**config.mk**
```make
export PLATFORM = asap7
export DESIGN_NAME = serial_subtractor_8
export DESIGN_NICKNAME = d
export VERILOG_FILES = /design/src/rtl/serial_subtractor_8.sv
export SDC_FILE = /design/constraint.sdc
export NUM_CORES = 1
export LEC_CHECK = 0
export BUFFER_PORTS_ARGS = -buffer_cell BUFx2_ASAP7_75t_R
export CAP_MARGIN = 20
export CORE_MARGIN = 0.5
export CORE_UTILIZATION = 48
export CORNER = TC
export CTS_CLUSTER_SIZE = 20
export DETAILED_ROUTE_END_ITERATION = 8
export MAX_ROUTING_LAYER = M5
export PLACE_DENSITY_LB_ADDON = 0.25
export SYNTH_ARGS = -nofsm -noshare
export SYNTH_HDL_FRONTEND = slang
export SYNTH_SLANG_ARGS = --single-unit
```
**constraint.sdc**
```tcl
# times in ps, capacitances in fF
create_clock -name clk -period 690 [get_ports clk]
set_input_delay 172.5 -clock clk [delete_from_list [all_inputs] [get_ports clk]]
set_output_delay 172.5 -clock clk [all_outputs]
set_load 1 [all_outputs]
```
**src/rtl/serial_subtractor_8.sv**
```systemverilog
// Bit-serial two's-complement subtractor: o = a - b - bi, one bit per clock.
// A single full-subtractor cell walks the latched operands LSB first. Each
// difference bit enters a right-shifting result register at the MSB, and the
// borrow is carried in a flop. Outputs change only when an operation completes.
module serial_subtractor_8 #(
   parameter int WIDTH = 8
) (
   input  logic             clk,
   input  logic             rst,
   input  logic             start,
   input  logic [WIDTH-1:0] a,
   input  logic [WIDTH-1:0] b,
   input  logic             bi,
   output logic             busy,
   output logic             done,
   output logic [WIDTH-1:0] o,
   output logic             bo,
   output logic             ov,
   output logic             z
);

   localparam int CW = $clog2(WIDTH) + 1;  // bit-cycle counter width
   localparam int IW = $clog2(WIDTH);      // bit index width

   typedef enum logic [1:0] {
      IDLE = 2'd0,
      BUSY = 2'd1,
      DONE = 2'd2
   } state_t;

   state_t           state;
   state_t           state_next;

   logic [WIDTH-1:0] a_q;
   logic [WIDTH-1:0] b_q;
   logic [WIDTH-1:0] sr;
   logic             borrow;
   logic [CW-1:0]    count;

   logic             a_bit;
   logic             b_bit;
   logic             d_bit;
   logic             borrow_next;
   logic             last_bit;
   logic             accept;
   logic [WIDTH-1:0] o_next;

   // Full-subtractor cell on the current bit, plus the shifted result it produces.
   always_comb begin
      a_bit       = a_q[count[IW-1:0]];
      b_bit       = b_q[count[IW-1:0]];
      d_bit       = a_bit ^ b_bit ^ borrow;
      borrow_next = (~a_bit & b_bit) | (~(a_bit ^ b_bit) & borrow);
      o_next      = {d_bit, sr[WIDTH-1:1]};
      last_bit    = (count == CW'(WIDTH - 1));
      // A request is taken in IDLE and also in DONE, so back-to-back operations work.
      accept      = start && (state != BUSY);
   end

   // State register.
   always_ff @(posedge clk or posedge rst) begin
      // NOTE: every flop is written with <= so all registers update from
      // pre-edge values, whatever order the statements appear in.
      if (rst) state <= IDLE;
      else     state <= state_next;
   end

   // Next-state logic and the handshake outputs decoded from the state.
   always_comb begin
      // NOTE: defaults come first so that every path assigns every output and
      // no latch is inferred.
      state_next = state;
      busy       = 1'b0;
      done       = 1'b0;
      case (state)
         IDLE: begin
            if (start) state_next = BUSY;
         end
         BUSY: begin
            busy = 1'b1;
            if (last_bit) state_next = DONE;
         end
         DONE: begin
            done       = 1'b1;
            state_next = start ? BUSY : IDLE;
         end
         default: state_next = IDLE;
      endcase
   end

   // Operand capture, the bit-serial datapath, and the result/flag registers
   // that load only on the final bit.
   always_ff @(posedge clk or posedge rst) begin
      // NOTE: the operand and shift registers are reset as well. This is not
      // needed for correct results, but it makes every state after reset
      // deterministic.
      if (rst) begin
         a_q    <= '0;
         b_q    <= '0;
         sr     <= '0;
         borrow <= 1'b0;
         count  <= '0;
         o      <= '0;
         bo     <= 1'b0;
         ov     <= 1'b0;
         z      <= 1'b0;
      end else if (accept) begin
         a_q    <= a;
         b_q    <= b;
         borrow <= bi;
         count  <= '0;
      end else if (state == BUSY) begin
         sr     <= o_next;
         borrow <= borrow_next;
         count  <= count + 1'b1;
         if (last_bit) begin
            o  <= o_next;
            bo <= borrow_next;
            ov <= (a_q[WIDTH-1] ^ b_q[WIDTH-1]) & (o_next[WIDTH-1] ^ a_q[WIDTH-1]);
            z  <= (o_next == '0);
         end
      end
   end

endmodule

```
* After elaboration in Yosys (flattened, before gate mapping)
Index checks and enable logic that the tools add are counted.
** Cells by class
- Mux-type cells :: 14
- Reduce and logical (&&, ||, !) cells :: 7
- $add $sub $neg :: 1
- Equal/unequal tests :: 6
- $lt $le $gt $ge :: 1
- Bitwise logic cells :: 11
** Operators by type and width (number)
- $logic_not 8->1 :: 1
- $mux 4 :: 2
- $mux 1 :: 7
- $bmux 1 s3 :: 2
- $pmux 2 s3 :: 1
- $add 4x1->4 const B :: 1
- $eq 4x3->1 const B :: 1
- $lt 3x4->1 const B :: 1
- $mux 2 :: 2
- $ne 2x2->1 const B :: 2
- $reduce_and 2->1 :: 2
- $xor 1x1->1 :: 4
- $and 1x1->1 :: 3
- $not 1->1 :: 3
- $reduce_and 3->1 :: 1
- $eq 2x1->1 const B :: 1
- $eq 2x2->1 const B :: 1
- $logic_not 2->1 :: 1
- $ne 2x1->1 const B :: 1
- $reduce_bool 2->1 :: 1
- $logic_and 1x1->1 :: 1
- $or 1x1->1 :: 1
** Storage, ports and cells
- Register bits :: 42
- Input bits :: 20
- Output and inout port bits :: 13
- Word-level logic and storage cells :: 50

* Depth between registers and ports, before layout
Gate-level depths: netlist (run 1).
- Depth in word-level cells :: 8
- Mapped depth :: 10
- Gate-level depth less buffers :: 9

* Least setup slack after synthesis (run 1)
OpenSTA, ideal clock, no wires.
- Kind :: reg2reg
- From :: reg count[0]
- To :: reg z
- Data required time :: 671.0 ps
- Period minus slack after synthesis :: 379.3 ps
- Arrival time :: 360.3 ps
- Buffers on the path :: 1
- Cell stages (with the launch flop) :: 11
- Library setup time :: 19.0 ps
- Path slack :: 310.7 ps
- Path through :: DFFASRHQNx1 > BUFx2 > NAND2x1 > OA211x2 > OR3x1 > OA21x2 > FAx1 > INVx1 > AND4x1 > AND3x1 > AO21x1
** Between the ends
- Longest elaborated chain between the ends :: 5
- Elaborated cells on any way between the ends :: 9
- Classes of those cells :: eq/ne (1); mux (4); bitwise (2); reduce/logical (2)
** Ends and longest elaborated chain
- from (decl) :: line 38 : logic [CW-1:0] count;
- from (signal assigned) :: line 115 : count <= count + 1'b1;
- $bmux 1 s3 (on tied branches) :: line 50, 51
- $mux 1 (on tied branches) :: line 50, 51
- $xor 1x1->1 (*) (2 in a row) :: line 52 : d_bit = a_bit ^ b_bit ^ borrow;
- net d_bit :: line 42 : logic d_bit;
- $logic_not 8->1 (*) :: line 120 : z <= (o_next == '0);
- to (signal assigned) :: line 120
- to (decl) :: line 19 : output logic z
The timed path passes the listed nets; every way through them passes the cells marked *. The select of a mux whose other input is x is not followed.
A chain may end at the register's enable or synchronous reset.

* Worst setup path in the final report (run 1)
- From :: reg state[0]
- To :: out busy
** Between the ends
- Longest elaborated chain between the ends :: 2
** Ends and longest elaborated chain
- from (decl) :: line 31 : state_t state;
- from (signal assigned) :: line 65 : else state <= state_next;
- $eq 2x1->1 :: line 75 : case (state)
- $mux 1 :: line 75
- to (decl) :: line 14 : output logic busy,
Every way passes these cells.

==> results.md, run 1 <==
- Root Buffer: BUFx2
- Final TNS setup: 0 ps
- Synth Register Bits: 41
- Slew margin rel.: 60.0%
- Most frequent cells after synthesis: DFFASRHQNx1 (41), NAND2x1 (31), OA21x2 (30)
- Post-CTS Setup Bufs: 0
- Comb power frac: 46.3%
- CTS Hold Bufs: 0
- Yosys cell types: 21
- Gate Count Post-Synth: 196
- Clock latency at the later pin of the worst-skew pair: 54 ps
- Clock Path Buffers: 2
- RSZ-0062 raised after global routing: no
- Pins over their slew limit: 0
- Status: complete, no violations
- ANT cells: 0
- Hold Path Depth: 1
- Stages on the worst setup path: 4
- FF-to-FF path depth: 9
- Clk slew on worst S/H paths: 37 ps
- HP Class: flip-flop to flip-flop
- Maxcap violations: 0
- Synthesized area: 29.1 sq um
- GRT Residual Overflow: 0
- CTS tree: built
- Area Overhead vs Synth: 19.6%
- Core Footprint: 58.4 sq um
- Critical path launch point type: flip-flop
- Share of the synthesized area in the top cell type: 53.4%
- Ranking of synthesized cells by area: DFFASRHQNx1 (53%), OA21x2 (11%), NAND2x1 (9.3%)
- Buf+Inv Stages, Crit Path: 3
- Via count: 1904
- Upper clock frequency limit: 2.05 GHz
- Cell family with most CP delay: buffers and inverters
- Critical path arrival: 314 ps
- RD Place Congestion: 0.541
- Avg Synthesized Cell Area: 0.148 sq um
- Worst-Margin Slew: 128 ps
- HPWL Detailed: 316 um
- Num rows: 28
- CTS resizes: 0
- Clock power frac: 9.6%
- GRT Resource Usage Total: 10.0%
- Drt first pass iters: 3
- Power, Total: 341 uW
- # H-tree levels: 2
- Crit Path Class: flip-flop to output port
- Seq/Total Area, Yosys: 53.4%
- Placed inst area: 34.2 sq um
- First-pass GRT wire length: 766 um
- Slowest cell on crit path: DFFASRHQNx1
- Async set-or-reset flop fraction in the synthesized netlist: 100%
- Area leader, netlist: DFFASRHQNx1
- Fin nets: 290
- Hold Fails Final Rpt: 0
- Worst IR Drop VDD: 0.00205 V
- Placed instance count: 318
- Pwr dens: 9790 nW/um^2
- Die area: 77.2 sq um
- Hold_ws: 64.2 ps
- Total routed wirelength: 453 um
- Yosys Warn Count: 1
- Starting Density: 49.9%
- Layout fillers: 341
- Vias in the first global route: 1737
- Post-route ant nets: 0
- Largest net degree at the start of global routing: 42
- Max incr delay on CP: 79 ps
- Via density: 5.84
- Most common cell in the netlist: DFFASRHQNx1
- Crit path required time: 518 ps
- Avg WL per Cell: 1.39 um
- Fraction of layout cells with a size suffix above 1: 31.5%
- Sw Share: 37.3%
- Port buffer count: 32
- Die Height: 8.79 um
- Int Pwr: 214 uW
- CTS buffer count: 5
- Switching pwr: 127 uW
- Sequential Power Share: 44.0%
- Clock Sinks: 41
- Top FF cell, synth: DFFASRHQNx1
- # DRC: 0
- Setup Skew: 5.94 ps
- CP Max Fanout: 11
- Iteration-0 DRC count of the detailed router: 41
- CP Capture Type: output port
- Fin cells: 326
- Leak: 0.0216 uW
- Post-route cell area: 34.8 sq um
- Crit share post-route: 70.6%
- Crit path time final: 487 ps
- # setup viols final: 0
- I/O pin total: 33
- Worst path cell trace: INVx1 > NAND2x1 > INVx2 > BUFx2
- Die X: 8.79 um
## power by group through the flow
stage                     logic, uW  registers [uW]  clock network, uW
after floorplan                 141             145                  0
after global placement          155             152                  0
after detailed placement        157             153                  0
after CTS                       158             150               33.6
after global routing            166             153               35.2
final                           158             150               32.9
## stage by stage
stage	worst slack [ps]	util, %
5_1_grt	191	59.6
2_1_floorplan	311	-
6_report	203	59.6
4_1_cts	206	59.6
3_5_place_dp	250	58.6
3_3_place_gp	262	58.6
## sequential cells by signal, indices dropped and copies added, names as in the netlist
signal,flops
a_q,8
b_q,8
o,8
sr,7
count,4
state,2
bo,1
borrow,1
ov,1
z,1
## kinds of logic after synthesis
family,synth area share (%)
adders and majority gates,0.701
and+or+nand+nor,19.5
DFF,53.4
buffers and inverters,6.71
AOI/OAI and AO/OA,19.5
other,0.150
## path summary, 6_finish.rpt
kind | to | startpoint | slack [ps]
worst min-delay path | sr[1] | sr[1] | 64
worst max-delay path | busy | state[0] | 203
min in group asynchronous | o[5] | rst | 151
worst min register to register | sr[1] | sr[1] | 64
max in group asynchronous | b_q[2] | rst | 500
worst max register to register | z | count[0] | 239
## metal layers
| layer | GRT usage, % | routed length, um | vias to the layer above |
|---|---|---|---|
| M4 | 2.26 | 36 | 22 |
| M6 | - | 0 | 0 |
| M3 | 14.1 | 214 | 104 |
| M2 | 18.6 | 186 | 1036 |
| M5 | 2.98 | 16 | 0 |
| M7 | - | 0 | - |
| M1 | - | - | 742 |
## cells in the final DEF, fill, tap and decap left out, drive strengths merged
cell	n
AO21	10
BUF	42
OR3	8
AOI21	9
OA211	4
AND4	3
NOR2	3
AND3	12
NAND2	31
OA21	30
OR4	1
OAI21	2
FA	1
AND2	6
DFFASRHQN	41
INV	26
TIEHI	41
## area by class of cell
cell class / count / area [sq um] / share of cell area (%)
clock buffers: 8 / 0.583 / 1.68
inverters: 26 / 1.20 / 3.43
multi-input cells: 120 / 11.6 / 33.2
flip-flops and latches: 41 / 15.5 / 44.6
well taps: 56 / 1.63 / 4.69
tie cells: 41 / 1.79 / 5.15
repair buffers: 34 / 2.51 / 7.20
Power figures use the tool's default switching activity.
==> run 2: changes to the inputs <==
==> constraint.sdc (replaced) <==
# times in ps, capacitances in fF
create_clock -name clk -period 485 [get_ports clk]
set_input_delay 121.25 -clock clk [delete_from_list [all_inputs] [get_ports clk]]
set_output_delay 121.25 -clock clk [all_outputs]
set_load 1 [all_outputs]
==> run 2 against run 1 <==
  * Combinational power rose by 43%
  * Clock power rose by 88%
  * Final cell count rose by 0.31%
  * Critical path type unchanged
  * Critical endpoint unchanged
==> results.md, run 2 (synthesis gave the netlist of run 1 again) <==
- CTS resizes: 0 (unchanged)
- Fraction of layout cells with a size suffix above 1: 31.7% (+0.25 points)
- # H-tree levels: 2 (unchanged)
- Routed wl M3: 205 um (-4.2%)
- Die X: 8.79 um (unchanged)
- Area Overhead vs Synth: 20.9%
- Placed instance count: 319 (+0.31%)
- Switching pwr: 183 uW (+44%)
- FF-to-FF setup slack: 57 ps (-182 ps)
- Setup crit start: state[0]
- Pwr dens: 14200 nW/um^2 (+45%)
- Clock latency at the later pin of the worst-skew pair: 56 ps (+2 ps)
- CP Capture Type: output port
- WL M4: 36 um (unchanged)
- CTS Hold Bufs: 0 (unchanged)
- Drt first pass iters: 4 (+1)
- Post-route cell area: 35.2 sq um (+1.0%)
- Worst-Margin Slew: 122 ps (-6.43 ps)
- Placed inst area: 34.3 sq um (+0.26%)
- GRT Resource Usage Total: 10.0% (about the same)
- Final TNS setup: 0 ps (unchanged)
- Die area: 77.2 sq um (unchanged)
- Maxcap violations: 0 (unchanged)
- FF-to-FF path depth: 9 (unchanged)
- Clock Sinks: 41 (unchanged)
- HPWL Detailed: 326 um (+3.1%)
- Top Registers: a_q: 8 flops, b_q: 8 flops, o: 8 flops
- CTS tree: built
- Fin cells: 327 (+0.31%)
- I/O pin total: 33 (unchanged)
- CP Max Fanout: 11 (unchanged)
- Layout fillers: 359 (+5.3%)
- Critical path launch point type: flip-flop
- Post-route ant nets: 0 (unchanged)
- Die Height: 8.79 um (unchanged)
- Crit share post-route: 90.0%
- HP Class: flip-flop to flip-flop
- Slew margin rel.: 62.0% (+2.0 points)
- Worst IR Drop VDD: 0.00295 V (+44%)
- Crit path required time: 364 ps (-154 ps)
- Buf+Inv Stages, Crit Path: 3 (unchanged)
- Worst path cell trace: INVx1 > NAND2x1 > INVx2 > BUFx2
- First-pass GRT wire length: 751 um (-2.0%)
- # setup viols final: 0 (unchanged)
- Most frequent cells in the layout: DFFASRHQNx1 (41), TIEHIx1 (41), BUFx2 (37), NAND2x1 (31), OA21x2 (30)
- Hold Fails Final Rpt: 0 (unchanged)
- Int Pwr: 317 uW (+49%)
- Avg WL per Cell: 1.36 um (-1.8%)
- Post-CTS Setup Bufs: 0 (unchanged)
- Sequential Power Share: 42.4% (-1.6 points)
- Stages on the worst setup path: 4 (unchanged)
- Setup Skew: 6.65 ps (+0.713 ps)
- Clock Path Buffers: 2 (unchanged)
- Fin nets: 291 (+0.34%)
- Max incr delay on CP: 80 ps (about the same)
- Clk slew on worst S/H paths: 41 ps (+4 ps)
- Worst flop-to-flop path endpoint: z
- Cell family with most CP delay: buffers and inverters
- # DRC: 0 (unchanged)
- Pins over their slew limit: 0 (unchanged)
- Total routed wirelength: 446 um (-1.5%)
- Crit path to: busy
- Via count: 1904 (unchanged)
- RR Startpoint: count[0]
- Vias in the first global route: 1706 (-1.8%)
- Num rows: 28 (unchanged)
- Clock power frac: 12.4% (+2.8 points)
- Iteration-0 DRC count of the detailed router: 42 (+2.4%)
- Upper clock frequency limit: 2.29 GHz
- CTS buffer count: 5 (unchanged)
- Port buffer count: 32 (unchanged)
- RSZ-0062 raised after global routing: no
- RD Place Congestion: 0.572 (+5.7%)
- Status: complete, no violations
- Slowest cell on crit path: DFFASRHQNx1
- Sw Share: 36.6% (-0.75 points)
- Core Footprint: 58.4 sq um (unchanged)
- Comb power frac: 45.2% (-1.1 points)
- Leak: 0.0222 uW (+2.9%)
- Largest net degree at the start of global routing: 42 (unchanged)
- Crit path time final: 437 ps
- Starting Density: 49.9% (unchanged)
- Crit Path Class: flip-flop to output port
- WL M2: 187 um (+0.54%)
- ANT cells: 0 (unchanged)
- Root Buffer: BUFx2
- Via density: 5.82 (-0.31%)
- GRT Residual Overflow: 0 (unchanged)
- Critical path arrival: 315 ps (about the same)
[run 2: changes by cell type in the layout (fill, tap and decap cells not counted)]
cell,delta
BUFx2,-3
BUFx10,+2
BUFx3,+1
INVx4,+1
[run 2: worst min path at each step]
stage                     startpoint  endpoint  slack (ps)  cells after the start
after detailed placement       sr[1]     sr[1]          64                      1
after global routing           sr[1]     sr[1]          65                      1
after CTS                      sr[1]     sr[1]          62                      1
final                          sr[1]     sr[1]          61                      1
after global placement         sr[1]     sr[1]          64                      1
after floorplan                sr[1]     sr[1]          61                      1
[run 2: area by class of cell]
| type | instances | area [sq um] | area share (%) |
|---|---|---|---|
| clock buffers | 7 | 0.773 | 2.20 |
| clock inverters | 1 | 0.0875 | 0.249 |
| inverters | 26 | 1.20 | 3.40 |
| multi-input cells | 120 | 11.6 | 32.9 |
| flip-flops and latches | 41 | 15.5 | 44.2 |
| well taps | 56 | 1.63 | 4.64 |
| tie cells | 41 | 1.79 | 5.10 |
| repair buffers | 35 | 2.60 | 7.38 |
[run 2: per-layer routing]
| layer | vias up | part of all wire, % | global-route usage, % |
|---|---|---|---|
| M1 | 744 | - | - |
| M2 | 1028 | 42 | 19.2 |
| M3 | 108 | 46 | 13.4 |
| M4 | 24 | 8.1 | 2.69 |
| M5 | 0 | 3.8 | 2.92 |
| M6 | 0 | 0 | - |
| M7 | - | 0 | - |
[run 2: metrics by stage]
step	hold WS [ps]	total power (uW)	utilization (%)	setup slack [ps]
6_report	61.4	500	60.3	48.4
5_1_grt	64.6	519	60.3	34.4
4_1_cts	62.0	503	60.3	50.5
3_5_place_dp	64.5	442	58.8	64.3
3_3_place_gp	64.2	440	58.8	73.1
2_1_floorplan	61.0	408	-	106
[run 2: power groups by stage]
stage          clock (uW)  sequential, uW  combinational, uW
5_1_grt              65.2             216                239
2_1_floorplan           0             207                201
4_1_cts              62.6             212                228
6_report             61.9             212                226
3_3_place_gp            0             216                224
3_5_place_dp            0             216                226
==> run 3: changes to the inputs <==
--- a/config.mk
+++ b/config.mk
@@ -14,6 +14,9 @@
 export DETAILED_ROUTE_END_ITERATION = 8
 export MAX_ROUTING_LAYER = M5
 export PLACE_DENSITY_LB_ADDON = 0.25
+export RECOVER_POWER = 25
+export SLEW_MARGIN = 10
 export SYNTH_ARGS = -nofsm -noshare
 export SYNTH_HDL_FRONTEND = slang
 export SYNTH_SLANG_ARGS = --single-unit
+export TNS_END_PERCENT = 50
==> run 3 against run 2 <==
  * Sequential share of layout area about the same
  * Combinational power about the same
  * Non-clock buffer count unchanged
  * Largest power group unchanged
  * Highest routed layer unchanged
==> results.md, run 3 (synthesis gave the netlist of run 1 again) <==
- Worst hold start: sr[1]
- Post-CTS Setup Bufs: 0 (unchanged)
- GRT Resource Usage Total: 10.0% (unchanged)
- Via density: 5.83 (+0.16%)
- Clock Sinks: 41 (unchanged)
- Pins over their slew limit: 0 (unchanged)
- Worst IR Drop VDD: 0.00295 V (about the same)
- # setup viols final: 0 (unchanged)
- Slew margin rel.: 44.4% (-18 points)
- RSZ-0062 raised after global routing: no
- Root Buffer: BUFx2
- Maxcap violations: 0 (unchanged)
- CTS buffer count: 5 (unchanged)
- Iteration-0 DRC count of the detailed router: 42 (unchanged)
- Comb power frac: 45.2% (about the same)
- Buf+Inv Stages, Crit Path: 3 (unchanged)
- Pwr dens: 14200 nW/um^2 (about the same)
- Total routed wirelength: 446 um (unchanged)
- Post-route ant nets: 0 (unchanged)
- Worst path cell trace: INVx1 > NAND2x1 > INVx2 > BUFx2
- Slowest cell on crit path: DFFASRHQNx1
- Worst-Margin Slew: 178 ps (+56.2 ps)
- FF-to-FF setup slack: 57 ps (about the same)
- Fraction of layout cells with a size suffix above 1: 31.7% (unchanged)
- Crit Path Class: flip-flop to output port
- Crit share post-route: 90.0% (unchanged)
- # H-tree levels: 2 (unchanged)
- Via count: 1907 (+0.16%)
- Crit path required time: 364 ps (about the same)
- Die area: 77.2 sq um (unchanged)
- Sequential Power Share: 42.4% (about the same)
- Sw Share: 36.6% (about the same)
- Switching pwr: 183 uW (about the same)
- Max incr delay on CP: 80 ps (about the same)
- Leak: 0.0221 uW (-0.15%)
- Clock power frac: 12.4% (about the same)
- Starting Density: 49.9% (unchanged)
- Num rows: 28 (unchanged)
- RD Place Congestion: 0.572 (unchanged)
- Upper clock frequency limit: 2.29 GHz (unchanged)
- Die X: 8.79 um (unchanged)
- First-pass GRT wire length: 751 um (unchanged)
- Final TNS setup: 0 ps (unchanged)
- Placed instance count: 319 (unchanged)
- CP Max Fanout: 11 (unchanged)
- Vias in the first global route: 1706 (unchanged)
- I/O pin total: 33 (unchanged)
- Status: complete, no violations
- Port buffer count: 32 (unchanged)
- Worst flop-to-flop path endpoint: z
- Top Registers: a_q: 8 flops, b_q: 8 flops, o: 8 flops
- Setup Skew: 6.59 ps (-0.0584 ps)
- CTS resizes: 0 (unchanged)
- Crit path time final: 437 ps (unchanged)
- CTS tree: built
- Clk slew on worst S/H paths: 41 ps (about the same)
- Critical path launch point type: flip-flop
- Routed wl M3: 205 um (unchanged)
- # DRC: 0 (unchanged)
- Largest net degree at the start of global routing: 42 (unchanged)
- WL M4: 36 um (unchanged)
- Drt first pass iters: 4 (unchanged)
- Area Overhead vs Synth: 20.8% (about the same)
- Clock latency at the later pin of the worst-skew pair: 56 ps (about the same)
- Hold Path Depth: 1 (unchanged)
- WL M2: 187 um (unchanged)
- FF-to-FF path depth: 9 (unchanged)
- Most frequent cells in the layout: DFFASRHQNx1 (41), TIEHIx1 (41), BUFx2 (38), NAND2x1 (31), OA21x2 (30)
- Int Pwr: 317 uW (about the same)
- Clock Path Buffers: 2 (unchanged)
- Cell family with most CP delay: buffers and inverters
- HP Class: flip-flop to flip-flop
- Avg WL per Cell: 1.36 um (unchanged)
- Fin cells: 327 (unchanged)
- HPWL Detailed: 326 um (unchanged)
- Critical path arrival: 315 ps (about the same)
- Core Footprint: 58.4 sq um (unchanged)
- GRT Residual Overflow: 0 (unchanged)
- Worst Hold Endpoint: sr[1]
- CTS Hold Bufs: 0 (unchanged)
- Hold Fails Final Rpt: 0 (unchanged)
- CP Capture Type: output port
- ANT cells: 0 (unchanged)
- Die Height: 8.79 um (unchanged)
- RR Startpoint: count[0]
- Fin nets: 291 (unchanged)
==> run 3: worst max-delay path by stage <==
stage	from	to	slack, ps	cells after the start
3_5_place_dp	count[0]	z	64	9
4_1_cts	state[0]	busy	51	4
3_3_place_gp	count[0]	z	73	9
2_1_floorplan	count[0]	z	106	10
6_report	state[0]	busy	48	4
5_1_grt	state[0]	busy	34	4
==> run 3: routing by layer <==
layer | track usage (%) | part of all wire [%] | vias up
M7 | - | 0 | -
M3 | 13.4 | 46 | 108
M2 | 19.2 | 42 | 1031
M1 | - | - | 744
M4 | 2.69 | 8.1 | 24
M5 | 2.92 | 3.8 | 0
M6 | - | 0 | 0
==> run 3: area by class of cell <==
class / instances / area (sq um)
repair buffers: 35 / 2.58
inverters: 26 / 1.20
clock buffers: 7 / 0.773
tie cells: 41 / 1.79
multi-input cells: 120 / 11.6
clock inverters: 1 / 0.0875
flip-flops and latches: 41 / 15.5
well taps: 56 / 1.63
fillers: 359 / 23.2
==> run 3: power by group through the flow <==
stage | sequential [uW] | combinational [uW] | clock, uW
after floorplan | 207 | 201 | 0
after global placement | 216 | 224 | 0
after detailed placement | 216 | 226 | 0
after CTS | 212 | 228 | 62.6
after global routing | 216 | 239 | 65.2
final | 212 | 226 | 61.9
==> run 3: stage by stage <==
step	hold WS [ps]	setup slack, ps	power, uW	area [sq um]	util (%)
2_1_floorplan	61.0	106	408	30.9	-
3_3_place_gp	64.2	73.1	440	34.3	58.8
3_5_place_dp	64.5	64.3	442	34.3	58.8
4_1_cts	62.0	50.5	503	35.2	60.3
5_1_grt	64.6	34.4	519	35.2	60.2
6_report	61.4	48.4	500	35.2	60.2
